<file path="src/rtl/alu_pkg.sv">
// Shared ALU definitions: operation codes used by the control decoder and
// the execute unit, plus the execute FSM state encoding.
package alu_pkg;

    localparam int ALU_WIDTH = 32;

    localparam logic [2:0] ALU_AND  = 3'b000;
    localparam logic [2:0] ALU_OR   = 3'b001;
    localparam logic [2:0] ALU_XOR  = 3'b010;
    localparam logic [2:0] ALU_ADD  = 3'b011;
    localparam logic [2:0] ALU_SUB  = 3'b100;
    localparam logic [2:0] ALU_MUL  = 3'b101;
    localparam logic [2:0] ALU_SLL  = 3'b110;
    localparam logic [2:0] ALU_SRAI = 3'b111;

    typedef enum logic [1:0] {
        IDLE = 2'd0,
        MUL  = 2'd1,
        DONE = 2'd2
    } state_t;

endpackage

</file>
<file path="src/rtl/mul_iter.sv">
// Shift-add multiplier datapath: one partial product per step, fixed WIDTH
// steps. acc presents the accumulator including the current step's addend.
module mul_iter #(
    parameter int WIDTH = 32,
    parameter int CNT_W = 5
) (
    input  logic             clk,
    input  logic             rst_n,
    input  logic             load,
    input  logic             step,
    input  logic [WIDTH-1:0] a,
    input  logic [WIDTH-1:0] b,
    output logic [WIDTH-1:0] acc,
    output logic             last
);

    logic [WIDTH-1:0] mcand;
    logic [WIDTH-1:0] mplier;
    logic [WIDTH-1:0] acc_q;
    logic [CNT_W-1:0] cnt;

    // Exposing the post-add value lets the top capture the final product on
    // the last step edge without an extra cycle.
    assign acc  = acc_q + (mplier[0] ? mcand : '0);
    assign last = (cnt == CNT_W'(WIDTH - 1));

    always_ff @(posedge clk) begin
        if (!rst_n) begin
            mcand  <= '0;
            mplier <= '0;
            acc_q  <= '0;
            cnt    <= '0;
        end else if (load) begin
            mcand  <= a;
            mplier <= b;
            acc_q  <= '0;
            cnt    <= '0;
        end else if (step) begin
            acc_q  <= acc;
            mcand  <= mcand << 1;
            mplier <= mplier >> 1;
            cnt    <= cnt + CNT_W'(1);
        end
    end

endmodule

</file>
<file path="src/rtl/alu_exec_mc.sv">
// Multi-cycle EX unit: single-cycle logic/arith/shift ops plus a fixed
// 32-step shift-add MUL, with valid/ready handshakes on both sides.
module alu_exec_mc
    import alu_pkg::*;
#(
    parameter int WIDTH = ALU_WIDTH,
    parameter int CNT_W = 5
) (
    input  logic             clk_i,
    input  logic             rst_i,
    input  logic             in_valid_i,
    output logic             in_ready_o,
    input  logic [2:0]       ALUCtrl_i,
    input  logic [WIDTH-1:0] data1_i,
    input  logic [WIDTH-1:0] data2_i,
    output logic             out_valid_o,
    input  logic             out_ready_i,
    output logic [WIDTH-1:0] data_o,
    output logic             zero_o
);

    state_t           state;
    state_t           state_next;
    logic             mul_load;
    logic             mul_step;
    logic             mul_last;
    logic             single_done;
    logic [WIDTH-1:0] mul_acc;
    logic [WIDTH-1:0] single_res;

    function automatic logic [WIDTH-1:0] single_op(
        input logic [2:0]       ctrl,
        input logic [WIDTH-1:0] a,
        input logic [WIDTH-1:0] b
    );
        logic signed [WIDTH-1:0] sa;
        logic [CNT_W-1:0]        shamt;
        logic [WIDTH-1:0]        res;
        sa    = a;
        shamt = b[CNT_W-1:0];
        case (ctrl)
            ALU_AND:  res = a & b;
            ALU_OR:   res = a | b;
            ALU_XOR:  res = a ^ b;
            ALU_ADD:  res = a + b;
            ALU_SUB:  res = a - b;
            ALU_SLL:  res = a << shamt;
            ALU_SRAI: res = sa >>> shamt;
            default:  res = '0;
        endcase
        return res;
    endfunction

    assign single_res = single_op(ALUCtrl_i, data1_i, data2_i);

    mul_iter #(
        .WIDTH(WIDTH),
        .CNT_W(CNT_W)
    ) u_mul_iter (
        .clk  (clk_i),
        .rst_n(rst_i),
        .load (mul_load),
        .step (mul_step),
        .a    (data1_i),
        .b    (data2_i),
        .acc  (mul_acc),
        .last (mul_last)
    );

    always_ff @(posedge clk_i) begin
        if (!rst_i) begin
            state <= IDLE;
        end else begin
            state <= state_next;
        end
    end

    always_comb begin
        state_next  = state;
        in_ready_o  = 1'b0;
        out_valid_o = 1'b0;
        mul_load    = 1'b0;
        mul_step    = 1'b0;
        single_done = 1'b0;
        case (state)
            IDLE: begin
                in_ready_o = 1'b1;
                if (in_valid_i) begin
                    if (ALUCtrl_i == ALU_MUL) begin
                        mul_load   = 1'b1;
                        state_next = MUL;
                    end else begin
                        single_done = 1'b1;
                        state_next  = DONE;
                    end
                end
            end
            MUL: begin
                mul_step = 1'b1;
                if (mul_last) begin
                    state_next = DONE;
                end
            end
            DONE: begin
                out_valid_o = 1'b1;
                if (out_ready_i) begin
                    state_next = IDLE;
                end
            end
            default: state_next = IDLE;
        endcase
    end

    // Result and zero flag only change when a new result is produced, so
    // they stay stable through DONE backpressure and between operations.
    always_ff @(posedge clk_i) begin
        if (!rst_i) begin
            data_o <= '0;
            zero_o <= 1'b1;
        end else if (single_done) begin
            data_o <= single_res;
            zero_o <= (single_res == '0);
        end else if (mul_step && mul_last) begin
            data_o <= mul_acc;
            zero_o <= (mul_acc == '0);
        end
    end

endmodule

</file>
<file path="config.mk">
export PLATFORM = asap7
export DESIGN_NAME = alu_exec_mc
export DESIGN_NICKNAME = d
export VERILOG_FILES = /design/src/rtl/alu_pkg.sv /design/src/rtl/mul_iter.sv /design/src/rtl/alu_exec_mc.sv
export SDC_FILE = /design/constraint.sdc
export NUM_CORES = 1
export LEC_CHECK = 0
export ABC_AREA = 1
export BUFFER_PORTS_ARGS = -buffer_cell BUFx2_ASAP7_75t_R
export CAP_MARGIN = 20
export CORE_MARGIN = 1
export CORE_UTILIZATION = 45
export CORNER = BC
export CTS_CLUSTER_SIZE = 30
export DETAILED_ROUTE_END_ITERATION = 10
export MAX_ROUTING_LAYER = M5
export PLACE_DENSITY = 0.75
export RECOVER_POWER = 100
export SYNTH_ARGS = -nofsm -noshare
export SYNTH_HDL_FRONTEND = slang
export SYNTH_SLANG_ARGS = --single-unit
</file>
<file path="constraint.sdc">
# times in ps, capacitances in fF
create_clock -name clk_i -period 610 [get_ports clk_i]
set_clock_uncertainty 15 [all_clocks]
set_input_delay 91.5 -clock clk_i [delete_from_list [all_inputs] [get_ports clk_i]]
set_output_delay 91.5 -clock clk_i [all_outputs]
set_load 1 [all_outputs]
</file>
# Yosys cells after proc, flatten, opt, wreduce, memory -nomap -nowiden
# Cells that the tools add are included.
# word_totals
ff_bits,136
latch_bits,0
ram_bits,0
romBits,0
inputBits,71
elab_cells,63
memories,0
# op_classes
addsub,4
multipliers,0
div_mod_pow,0
n_lt_le_gt_ge,0
eq_ne,13
n_shift,2
n_mux,24
n_bitwise,4
reduce_logical,9
# op_table
op,n
$mux 32,7
$pmux 32 s7,1
$add 32x32->32,2
$logic_not 32->1,2
$and 32x32->32,1
$or 32x32->32,1
$shl 32x5->32,1
$sshr 32x5->32,1
$sub 32x32->32,1
$xor 32x32->32,1
$eq 3x3->1 const B,4
$mux 1,11
$mux 2,4
$eq 3x2->1 const B,2
$ne 2x2->1 const B,3
$pmux 2 s3,1
$add 5x1->5 const B,1
$eq 5x5->1 const B,1
$reduce_bool 2->1,2
$eq 3x1->1 const B,1
$logic_not 3->1,1
$reduce_and 3->1,1
$eq 2x1->1 const B,1
$eq 2x2->1 const B,1
4 further kinds,4

# Logic depth before layout (Yosys ltp)
# Gate-level depths: netlist (run 1).
# depth
ltp_word,5
depth_mapped,26

# Hierarchy
# From an unflattened synthesis (run 1), not the netlist that was laid out.
# hier_totals
cells_unflattened,3048
area_unflattened_um2,315.424
# modules_own_cells
module,n_inst,cells_each,area_per_inst_um2
alu_exec_mc,1,1971,192.121
mul_iter,1,1077,123.303

# Worst setup path before layout (run 1)
# Ideal clock, no wire load.
# synth_timing
kind,input -> register
start,input port ALUCtrl_i[1]
end,register zero_o
setup_ps,14.5
arrival_ps,444.5
path_slack_ps,136.0
stages,25
cell_sequence,BUFx3 NOR2x1 NAND2x1 BUFx3 BUFx4f NAND2x1 OAI21x1 FAx1 OAI21x1 AOI21x1 INVx1 OAI21x1 NAND2x1 AOI21x1 INVx1 AOI21x1 NOR2x1 XOR2x1 AOI21x1 NAND2x1 NOR2x1 NAND2x1 NOR2x1 AOI21x1 OAI21x1
# synth_via
elab_chain_len,5
# synth_rtl
element,line_no,text
from (decl),alu_exec_mc.sv:13,"input logic [2:0] ALUCtrl_i,"
branches (longest 5 deep; another with $pmux 32 s7),-,
to (signal assigned),alu_exec_mc.sv:122,zero_o <= (single_res == '0);
to (signal assigned),alu_exec_mc.sv:125,zero_o <= (mul_acc == '0);
to (decl),alu_exec_mc.sv:19,output logic zero_o
# Several ways; the timed one is not identified.
# A chain may end at the register's enable or synchronous reset.

# Worst setup path after layout (run 1)
# layout_timing
start,input port data2_i[2]
end,register zero_o
# layout_via
elab_chain_len,4
# layout_rtl
element,line_no,text
from (decl),alu_exec_mc.sv:15,"input logic [WIDTH-1:0] data2_i,"
"$sub 32x32->32, or another cell as far along",alu_exec_mc.sv:46,ALU_SUB: res = a - b;
$pmux 32 s7 *,alu_exec_mc.sv:41,case (ctrl)
$logic_not 32->1 *,alu_exec_mc.sv:122,
$mux 1 *,alu_exec_mc.sv:120,end else if (single_done) begin
# Mark *: on every way between the ends. The rest lies on a longest branch, timed or not.

==> flow_metrics.tcl, run 1 <==
set metrics [dict create \
    die_y_um 27.5 \
    post-dp-hpwl_um 6490 \
    avg_synthesized_cell_area_sq_um 0.102 \
    power.leakage_nw 200 \
    synth.net_count 2945 \
    syn2layout_area_growth_pct 4.00 \
    post-route-min-period_ps 541 \
    grt_max_degree 73 \
    detail_route.wl_per_cell_um 2.60 \
    clkLatencyLatePin_ps 69 \
    ys_seq_elements 136 \
    gpl.final_weighted_congestion 0.802 \
    core_sq_um 646 \
    clock_tree.root_cell "BUFx8" \
    finalWirelength_um 8040 \
    cpMaxStageDelayCell "BUFx2" \
    slew_headroom_pct 27.3 \
    post-route-drc-count 0 \
    floorplan.rows 94 \
    clock_tree.buffer_depth 2 \
    final-max-slew-violation-count 0 \
    cts_hold_buf 0 \
    layout.cells.most_common_list "410 x INVx1, 324 x NAND2x1, 320 x NOR2x1" \
    crit_arrival_ps 574 \
    ir_worst_vdd_mv 3.28 \
    initial_utilization_pct 45.3 \
    die_outline_width_um 27.5 \
    powerDensity_nw_per_um2 4790 \
    number_of_unique_standard_cell_types_used_by_synthesis 41 \
    final-setup-viol-count 0 \
    antenna_violating_nets_post_route 0 \
    ys_seq_area_share_pct 13.6 \
    hold_viol 0 \
    port-buffer-count 105 \
    finish.net_count 2919 \
    ioPinCount 106 \
    critical_path.max_fanout 53 \
    post-route-period-util_pct 88.7 \
    layout_commonest_cell "INVx1" \
    syn-cell-area_sq_um 292 \
    htree_levels 4 \
    ys.warnings.count 1 \
    cts_resized 0 \
    outcome "completed" \
    cts_setup_buffers 0 \
    detailedRoute.firstPassIterationCount 4 \
    grt_pass1_wl_um 11900 \
    timing.critical_path.from_type "input pin" \
    layout-drive-gt1-share_pct 21.7 \
    post_synth_inst_count 2872 \
    hp-class "reg2reg" \
    global_route.overflow_total 0 \
    timing.critical_path.cells "BUFx2, BUFx2, INVx1, BUFx6f, NAND2x1, NAND2x1, NAND2x1, AOI21x1, NOR2x1, NAND2x1, OAI21x1, AOI21x1, OAI21x1, NAND2x1, NAND2x1, XNOR2x2, AOI21x1, NAND2x1, NOR3x1, NAND2x1, NOR2x1, AOI21x1, OAI21x1" \
    worst_setup_path_end_kind "register" \
    drt-vias-per-instance 8.00 \
    cts.clk_slew.worst_paths_ps 11 \
    setup.worst_path.class "in2reg" \
    cts_tree "done" \
    setup_repair_after_global_routing_missed_its_margin "no" \
    slew_of_the_pin_with_the_lowest_slew_margin_ps 233 \
    timing.final.ws_setup_ps 68.7 \
    grt_use_total_pct 16.4 \
    cts_made_buffers 17 \
    crit_required_ps 642 \
    critical-path-max-stage-delay_ps 65 \
    cp_common_cell "NAND2x1" \
    clock_sinks 136 \
    initialDrtViolationCount 616 \
    die_area_sq_um 755 \
    drv_cap 0 \
    placement.setup.worst_slack_ps 57.4 \
    number_of_global_route_vias_before_repair 21300 \
    insertedDiodeCount 0 \
    finalSetupTns_ps 0 \
    achievable-frequency_mhz 1850 \
    detailroute.via_count 24800 \
]
layout make-up:
| type | instances | area (sq um) |
|---|---|---|
| fillers | 3490 | 342 |
| multi-input cells | 2132 | 220 |
| flip-flops and latches | 136 | 39.7 |
| inverters | 421 | 18.6 |
| repair buffers | 138 | 10.8 |
| well taps | 236 | 6.88 |
| clock buffers | 22 | 6.81 |
| clock inverters | 9 | 0.919 |
worst max-delay path, delay by kind of cell:
family,cells,cell delay [ps]
AO/OA/AOI/OAI,7,108
buffers and inverters,4,133
XOR/XNOR,1,27
AND/OR/NAND/NOR,11,157
state kept, by name, indices dropped and copies added (netlist names):
signal             cells
u_mul_iter.mcand      32
zero_o                 1
data_o                32
u_mul_iter.mplier     32
u_mul_iter.acc_q      32
u_mul_iter.cnt         5
state                  2
logic make-up (layout without fill, tap and decap cells):
| family | count (synthesis) | in the layout | share of synthesized area [%] |
|---|---|---|---|
| AO/OA/AOI/OAI | 1005 | 1005 | 37.4 |
| XOR/XNOR | 65 | 65 | 3.58 |
| adder cells (fa/ha/maj) | 8 | 8 | 0.409 |
| buffers and inverters | 604 | 590 | 11.1 |
| flip-flops | 136 | 136 | 13.6 |
| AND/OR/NAND/NOR | 1054 | 1054 | 33.9 |
power breakdown:
part | total [mW] | switching [mW] | internal (mW)
combinational | 0.577 | 0.366 | 0.212
sequential | 0.362 | 0.00580 | 0.357
clock | 0.517 | 0.180 | 0.337
total | 1.46 | 0.552 | 0.905
through the flow:
stage	area [sq um]	util [%]	instances	hold WS, ps	total power [mW]
final	304	47.1	3094	30.7	1.46
after global routing	304	47.1	3094	31.7	1.49
after CTS	304	47.1	3094	30.7	1.45
after detailed placement	296	45.9	3063	30.1	0.940
after global placement	296	45.9	3063	30.0	0.938
after floorplan	292	-	2872	29.0	0.862
layer usage:
layer  vias to the layer above  routed length, um  GRT usage (%)
M7                           -                  0              -
M6                           0                  0              -
M5                           0                253           2.98
M4                         172               1310           3.44
M3                        1931               3740           24.3
M2                       13200               2730           30.5
M1                        9434                  -              -
synth_stat cells, drive strengths merged:
cell	count	share of area, %
INV	421	6.4
NAND2	338	10
NOR2	332	10
AO21	281	8.4
OAI21	233	9.3
AOI21	219	8.7
AND2	212	6.3
BUF	183	4.7
DFFHQN	136	14
OA21	103	3.6
AO32	91	3.6
AND3	64	1.9
XOR2	57	3.1
NAND3	51	2.8
NOR3	20	1.1
OA211	18	0.72
AO22	17	0.76
AO221	15	0.75
OR3	11	0.33
OR2	10	0.30
OAI22	9	0.45
AOI22	8	0.40
XNOR2	8	0.44
OR4	7	0.24
MAJ	6	0.27
OR5	5	0.20
AND4	4	0.14
AOI211	4	0.24
AOI221	4	0.28
OA22	3	0.15
FA	2	0.14
path summary, 6_finish.rpt:
path / startpoint / endpoint / cells after the start / slack (ps)
max reg2reg: u_mul_iter.mplier[0] / zero_o / 19 / 133
min reg2reg: data_o[1] / data_o[1] / 2 / 31
max: data2_i[2] / zero_o / 23 / 69
min: data_o[1] / data_o[1] / 2 / 31
(Power assumes the default switching activity.)
==> run 2, diff against run 1 <==
--- a/config.mk
+++ b/config.mk
@@ -9,12 +9,12 @@
 export BUFFER_PORTS_ARGS = -buffer_cell BUFx2_ASAP7_75t_R
 export CAP_MARGIN = 20
 export CORE_MARGIN = 1
-export CORE_UTILIZATION = 45
+export CORE_UTILIZATION = 50
 export CORNER = BC
 export CTS_CLUSTER_SIZE = 30
 export DETAILED_ROUTE_END_ITERATION = 10
 export MAX_ROUTING_LAYER = M5
-export PLACE_DENSITY = 0.75
+export PLACE_DENSITY = 0.8
 export RECOVER_POWER = 100
 export SYNTH_ARGS = -nofsm -noshare
 export SYNTH_HDL_FRONTEND = slang
==> run 2 against run 1 <==
Net effect: sequential cell count did not move; sequential power barely moved; combinational power barely moved; global-route usage rose by 1.7 points; largest power group unchanged; die area fell by 9.3%; non-clock buffer count did not move; power rose by 1.9%; wire length fell by 1.7%; register-to-register slack improved by 32 ps.
==> flow_metrics.tcl, run 2 (synthesis gave the netlist of run 1 again) <==
set metrics [dict create \
    initialDrtViolationCount 615 \
    crit-reg2reg-capture "zero_o" \
    post-route-period-util_pct 88.7 \
    drv_cap 0 \
    detailedRoute.firstPassIterationCount 5 \
    cts_made_buffers 17 \
    cellInternalPower_mw 0.924 \
    clock_sinks 136 \
    timing.final.ws_setup_ps 69.0 \
    final_core_util_pct 52.2 \
    setup.worst_path.start "ALUCtrl_i[0]" \
    setup.worst_path.class "in2reg" \
    htree_levels 4 \
    net-switching-power_mw 0.561 \
    worst_path_dominant_cell_family "simple AND/OR/NAND/NOR gates" \
    whs_ps 30.8 \
    outcome "completed" \
    floorplan.rows 89 \
    cts_setup_buffers 0 \
    worstHoldPathCells 2 \
    routedLengthm2_um 2560 \
    wl_m4_um 1370 \
    placement.setup.worst_slack_ps 73.7 \
    worstSetupEndpoint "zero_o" \
    hold_viol 0 \
    die_area_sq_um 685 \
    finalSetupTns_ps 0 \
    gpl.final_weighted_congestion 0.781 \
    clkLatencyLatePin_ps 66 \
    crit_arrival_ps 577 \
    setup_repair_after_global_routing_missed_its_margin "no" \
    powerDensity_nw_per_um2 4900 \
    cp_common_cell "NAND2x1" \
    layout.cells.most_common_list "413 x INVx1, 327 x NAND2x1, 320 x NOR2x1" \
    antenna_violating_nets_post_route 0 \
    cts_hold_buf 0 \
    detail_route.wl_per_cell_um 2.60 \
    port-buffer-count 105 \
    timing.critical_path.cells "BUFx2, NOR2x1, NAND2x1, BUFx3, OAI21x1, NOR2x2, OAI21x1, NAND2x1, INVx1, NOR2x2, NAND2x1, INVx1, NAND2x1, NAND2x2, NOR2x1, XOR2x1, OAI21x1, NOR3x1, NAND2x1, NOR2x1, AOI21x1, OAI21x1" \
    crit_required_ps 646 \
    number_of_global_route_vias_before_repair 21600 \
    worst_setup_path_end_kind "register" \
    m3WireLength_um 3740 \
    cpMaxStageDelayCell "NAND2x1" \
    reg2reg_slack_ps 165 \
    detailroute.via_count 24800 \
    finish.net_count 2919 \
    final-max-slew-violation-count 0 \
    initial_utilization_pct 50.4 \
    die_outline_width_um 26.2 \
    syn2layout_area_growth_pct 3.59 \
    critical-path-max-stage-delay_ps 98 \
    cts_resized 0 \
    achievable-frequency_mhz 1850 \
    worst-path-stages 22 \
    ioPinCount 106 \
    grt_max_degree 71 \
    power.leakage_nw 200 \
    share_clk_of_total_power_pct 36.8 \
    worst_r2r_path_depth 20 \
    clock_tree.buffer_depth 2 \
    pwr-share-seq_pct 24.4 \
    post-dp-hpwl_um 6340 \
    comb_power_share_pct 38.8 \
    critical_path.max_fanout 24 \
    core_sq_um 580 \
    layout_commonest_cell "INVx1" \
    r2r-start "u_mul_iter.mplier[0]" \
    worstPathBufferInverterCount 4 \
    die_y_um 26.2 \
    post-route-drc-count 0 \
    post-route-min-period_ps 541 \
    cts_tree "done" \
    finalWirelength_um 7900 \
    global_route.overflow_total 0 \
    clock_tree.root_cell "BUFx8" \
    insertedDiodeCount 0 \
    swShare_pct 37.8 \
    ir_worst_vdd_mv 3.21 \
    final-setup-viol-count 0 \
    timing.critical_path.from_type "input pin" \
    drt-vias-per-instance 8.15 \
    grt_use_total_pct 18.0 \
    hp-class "reg2reg" \
    cts.clk_slew.worst_paths_ps 10 \
    slew_headroom_pct 26.9 \
    layout-drive-gt1-share_pct 21.5 \
    grt_pass1_wl_um 11800 \
    slew_of_the_pin_with_the_lowest_slew_margin_ps 234 \
]
run 2: cell types whose count changed in the layout (fill, tap and decap cells not counted):
| cell | before | now |
|---|---|---|
| CKINVDCx5p33 | 0 | 1 |
| CKINVDCx6p67 | 0 | 1 |
| BUFx2 | 112 | 115 |
| INVx2 | 10 | 8 |
| BUFx6f | 6 | 4 |
| BUFx3 | 21 | 19 |
| INVx8 | 0 | 2 |
| INVx5 | 3 | 4 |
| BUFx12 | 0 | 2 |
| NAND2x2 | 14 | 11 |
| NAND2x1 | 324 | 327 |
| INVx3 | 3 | 1 |
| INVx6 | 4 | 0 |
| INVx1 | 410 | 413 |
run 2: layer usage:
metal  vias to the layer above  GRT usage, %  share of wire [%]
M7                           -             -                  0
M1                        9437             -                  -
M5                           0          2.85                2.9
M6                           0             -                  0
M3                        2047          27.5                 47
M4                         195          5.08                 17
M2                       13100          31.9                 32
run 2: worst reg2reg max path, delay by kind of cell (launching register included):
kind,cells,stage delay (ps)
AOI/OAI and AO/OA,8,120
buffers and inverters,4,122
DFF,1,34
and+or+nand+nor,8,138
run 2: final cells by class:
class / instances / area (sq um)
Sequential cell: 136 / 39.7
Inverter: 421 / 18.5
Timing Repair Buffer: 138 / 10.6
Clock buffer: 23 / 7.20
Fill cell: 3108 / 277
Tap cell: 178 / 5.19
Clock inverter: 9 / 1.44
Multi-Input combinational cell: 2132 / 220
run 2: how the worst min path moves through the flow:
| stage | start | end | slack (ps) |
|---|---|---|---|
| floorplan | u_mul_iter.acc_q[11] | u_mul_iter.acc_q[11] | 29 |
| global placement | u_mul_iter.acc_q[14] | u_mul_iter.acc_q[14] | 30 |
| detailed placement | u_mul_iter.acc_q[24] | u_mul_iter.acc_q[24] | 30 |
| CTS | u_mul_iter.acc_q[12] | u_mul_iter.acc_q[12] | 31 |
| global route | u_mul_iter.acc_q[12] | u_mul_iter.acc_q[12] | 32 |
| finish | u_mul_iter.acc_q[24] | u_mul_iter.acc_q[24] | 31 |
run 2: power by group through the flow:
stage / Combinational, mW / Clock (mW) / Sequential [mW]
global placement: 0.563 / 0 / 0.372
global route: 0.594 / 0.562 / 0.362
CTS: 0.567 / 0.548 / 0.362
finish: 0.577 / 0.546 / 0.362
detailed placement: 0.566 / 0 / 0.372
floorplan: 0.492 / 0 / 0.371
run 2: through the flow:
stage,cell area (sq um),cells,power [mW]
after global routing,303,3037,1.52
after global placement,295,3005,0.935
after detailed placement,295,3005,0.938
after CTS,303,3037,1.48
after floorplan,292,2872,0.862
final,303,3037,1.48
==> run 3, diff against run 2 <==
--- a/config.mk
+++ b/config.mk
@@ -6,15 +6,16 @@
 export NUM_CORES = 1
 export LEC_CHECK = 0
 export ABC_AREA = 1
-export BUFFER_PORTS_ARGS = -buffer_cell BUFx2_ASAP7_75t_R
 export CAP_MARGIN = 20
 export CORE_MARGIN = 1
 export CORE_UTILIZATION = 50
 export CORNER = BC
 export CTS_CLUSTER_SIZE = 30
 export DETAILED_ROUTE_END_ITERATION = 10
+export DONT_BUFFER_PORTS = 1
+export HOLD_SLACK_MARGIN = 6.0
 export MAX_ROUTING_LAYER = M5
-export PLACE_DENSITY = 0.8
+export PLACE_DENSITY = 0.79
 export RECOVER_POWER = 100
 export SYNTH_ARGS = -nofsm -noshare
 export SYNTH_HDL_FRONTEND = slang
==> run 3 against run 2 <==
Net effect: fmax rose by 1.2%; utilization is 1.4 points lower; power shrank 7.3%; sequential power about the same; die area stayed put; sequential cell count unchanged; sequential share of layout area is 0.37 points higher; critical path depth unchanged; wire length is 0.66% lower; critical path type unchanged; via count down 3.1%; global-route usage down 0.083 points.
==> flow_metrics.tcl, run 3 (synthesis gave the netlist of run 1 again) <==
set metrics [dict create \
    outcome "completed" \
    clock_sinks 136 \
    die_area_sq_um 685 \
    die_y_um 26.2 \
    hp-class "in2reg" \
    ioPinCount 106 \
    final_core_util_pct 50.8 \
    timing.critical_path.from_type "input pin" \
    final-setup-viol-count 0 \
    layout.cells.most_common_list "414 x INVx1, 327 x NAND2x1, 322 x NOR2x1" \
    detailroute.via_count 24000 \
    cpMaxStageDelayCell "NAND2x1" \
    post-route-min-period_ps 535 \
    floorplan.rows 89 \
    detail_route.wl_per_cell_um 2.68 \
    powerDensity_nw_per_um2 4670 \
    achievable-frequency_mhz 1870 \
    gpl.final_weighted_congestion 0.785 \
    crit_arrival_ps 576 \
    post-dp-hpwl_um 6280 \
    cts_made_buffers 17 \
    insertedDiodeCount 0 \
    cts_hold_buf 0 \
    finish.net_count 2806 \
    final.fill_count 3124 \
    clock_tree.root_cell "BUFx8" \
    hold_viol 0 \
    number_of_global_route_vias_before_repair 20900 \
    initialDrtViolationCount 474 \
    post-route-drc-count 0 \
    antenna_violating_nets_post_route 0 \
    global_route.overflow_total 0 \
    critical_path.max_fanout 54 \
    finalWirelength_um 7850 \
    core_sq_um 580 \
    grt_use_total_pct 17.9 \
    clkLatencyLatePin_ps 68 \
    ir_worst_vdd_mv 2.69 \
    die_outline_width_um 26.2 \
    layout_commonest_cell "INVx1" \
    grt_pass1_wl_um 11600 \
    port-buffer-count 0 \
    cts.clk_slew.worst_paths_ps 11 \
    syn2layout_area_growth_pct 0.783 \
    worst_path_dominant_cell_family "simple AND/OR/NAND/NOR gates" \
    crit_required_ps 651 \
    drt-vias-per-instance 8.21 \
    htree_levels 4 \
    clock_tree.buffer_depth 2 \
    final-max-slew-violation-count 0 \
    fin_total_pwr_mw 1.38 \
    dpl.cell_count 2892 \
    slew_headroom_pct 36.2 \
    setup.worst_path.class "in2reg" \
    multiInputGateArea_sq_um 220 \
    finished_layout_cells 2924 \
    power.leakage_nw 193 \
    initial_utilization_pct 50.4 \
    cts_tree "done" \
    timing.critical_path.cells "NOR2x2, NAND2x1, NOR2x1, NAND2x2, OAI21x1, NOR2x2, OAI21x1, NAND2x1, INVx3, NOR2x1, NAND2x1, INVx1, NAND2x1, NAND2x2, NOR2x1, XOR2x1, OAI21x1, NOR3x1, NAND2x1, NOR2x1, AOI21x1, OAI21x1" \
    detailedRoute.firstPassIterationCount 4 \
    seq_area_sq_um 39.7 \
    setup_repair_after_global_routing_missed_its_margin "no" \
    worst_setup_path_end_kind "register" \
    cts_resized 0 \
    grt_max_degree 99 \
    cp_common_cell "NAND2x1" \
    finalSetupTns_ps 0 \
    drv_cap 0 \
    post-route-period-util_pct 87.6 \
    cts_setup_buffers 0 \
    layout-drive-gt1-share_pct 18.2 \
    slew_of_the_pin_with_the_lowest_slew_margin_ps 204 \
    critical-path-max-stage-delay_ps 70 \
    worstPathBufferInverterCount 2 \
]
run 3: cell types whose count changed in the layout (fill, tap and decap cells not counted), sizes merged:
cell     previous run  this run
CKINVDC             2         7
BUF               161        43
run 3: cell type report:
cell class	count	area share (%)
clock buffer	18	1.95
clock inverter	14	1.06
inverter	421	6.29
multi-input combinational	2132	74.7
sequential	136	13.5
tap	178	1.76
timing repair buffer	25	0.787
run 3: path summary, 6_finish.rpt:
check | slack [ps] | start | to | cells after the start
min reg2reg | 31 | u_mul_iter.acc_q[12] | u_mul_iter.acc_q[12] | 2
max reg2reg | 117 | u_mul_iter.mplier[0] | zero_o | 18
max | 75 | data2_i[2] | zero_o | 22
min | 14 | rst_i | data_o[15] | 1
run 3: metrics by stage:
step	hold WS (ps)	cell area (sq um)	worst slack, ps
after floorplan	29.0	292	136
after global placement	30.1	286	91.9
after detailed placement	30.1	286	85.6
after CTS	14.3	295	124
after global routing	14.5	295	73.4
final	13.8	295	75.3
run 3: power breakdown:
group / internal, mW / switching, mW / total, mW
registers: 0.356 / 0.00566 / 0.362
clock network: 0.298 / 0.203 / 0.501
logic: 0.195 / 0.318 / 0.513
run 3: routing by layer:
layer / up-vias / track usage [%] / wire [um]
M1: 9208 / - / -
M2: 12700 / 30.4 / 2510
M3: 1877 / 26.8 / 3610
M4: 220 / 6.34 / 1410
M5: 0 / 3.84 / 327
M6: 0 / - / 0
M7: - / - / 0
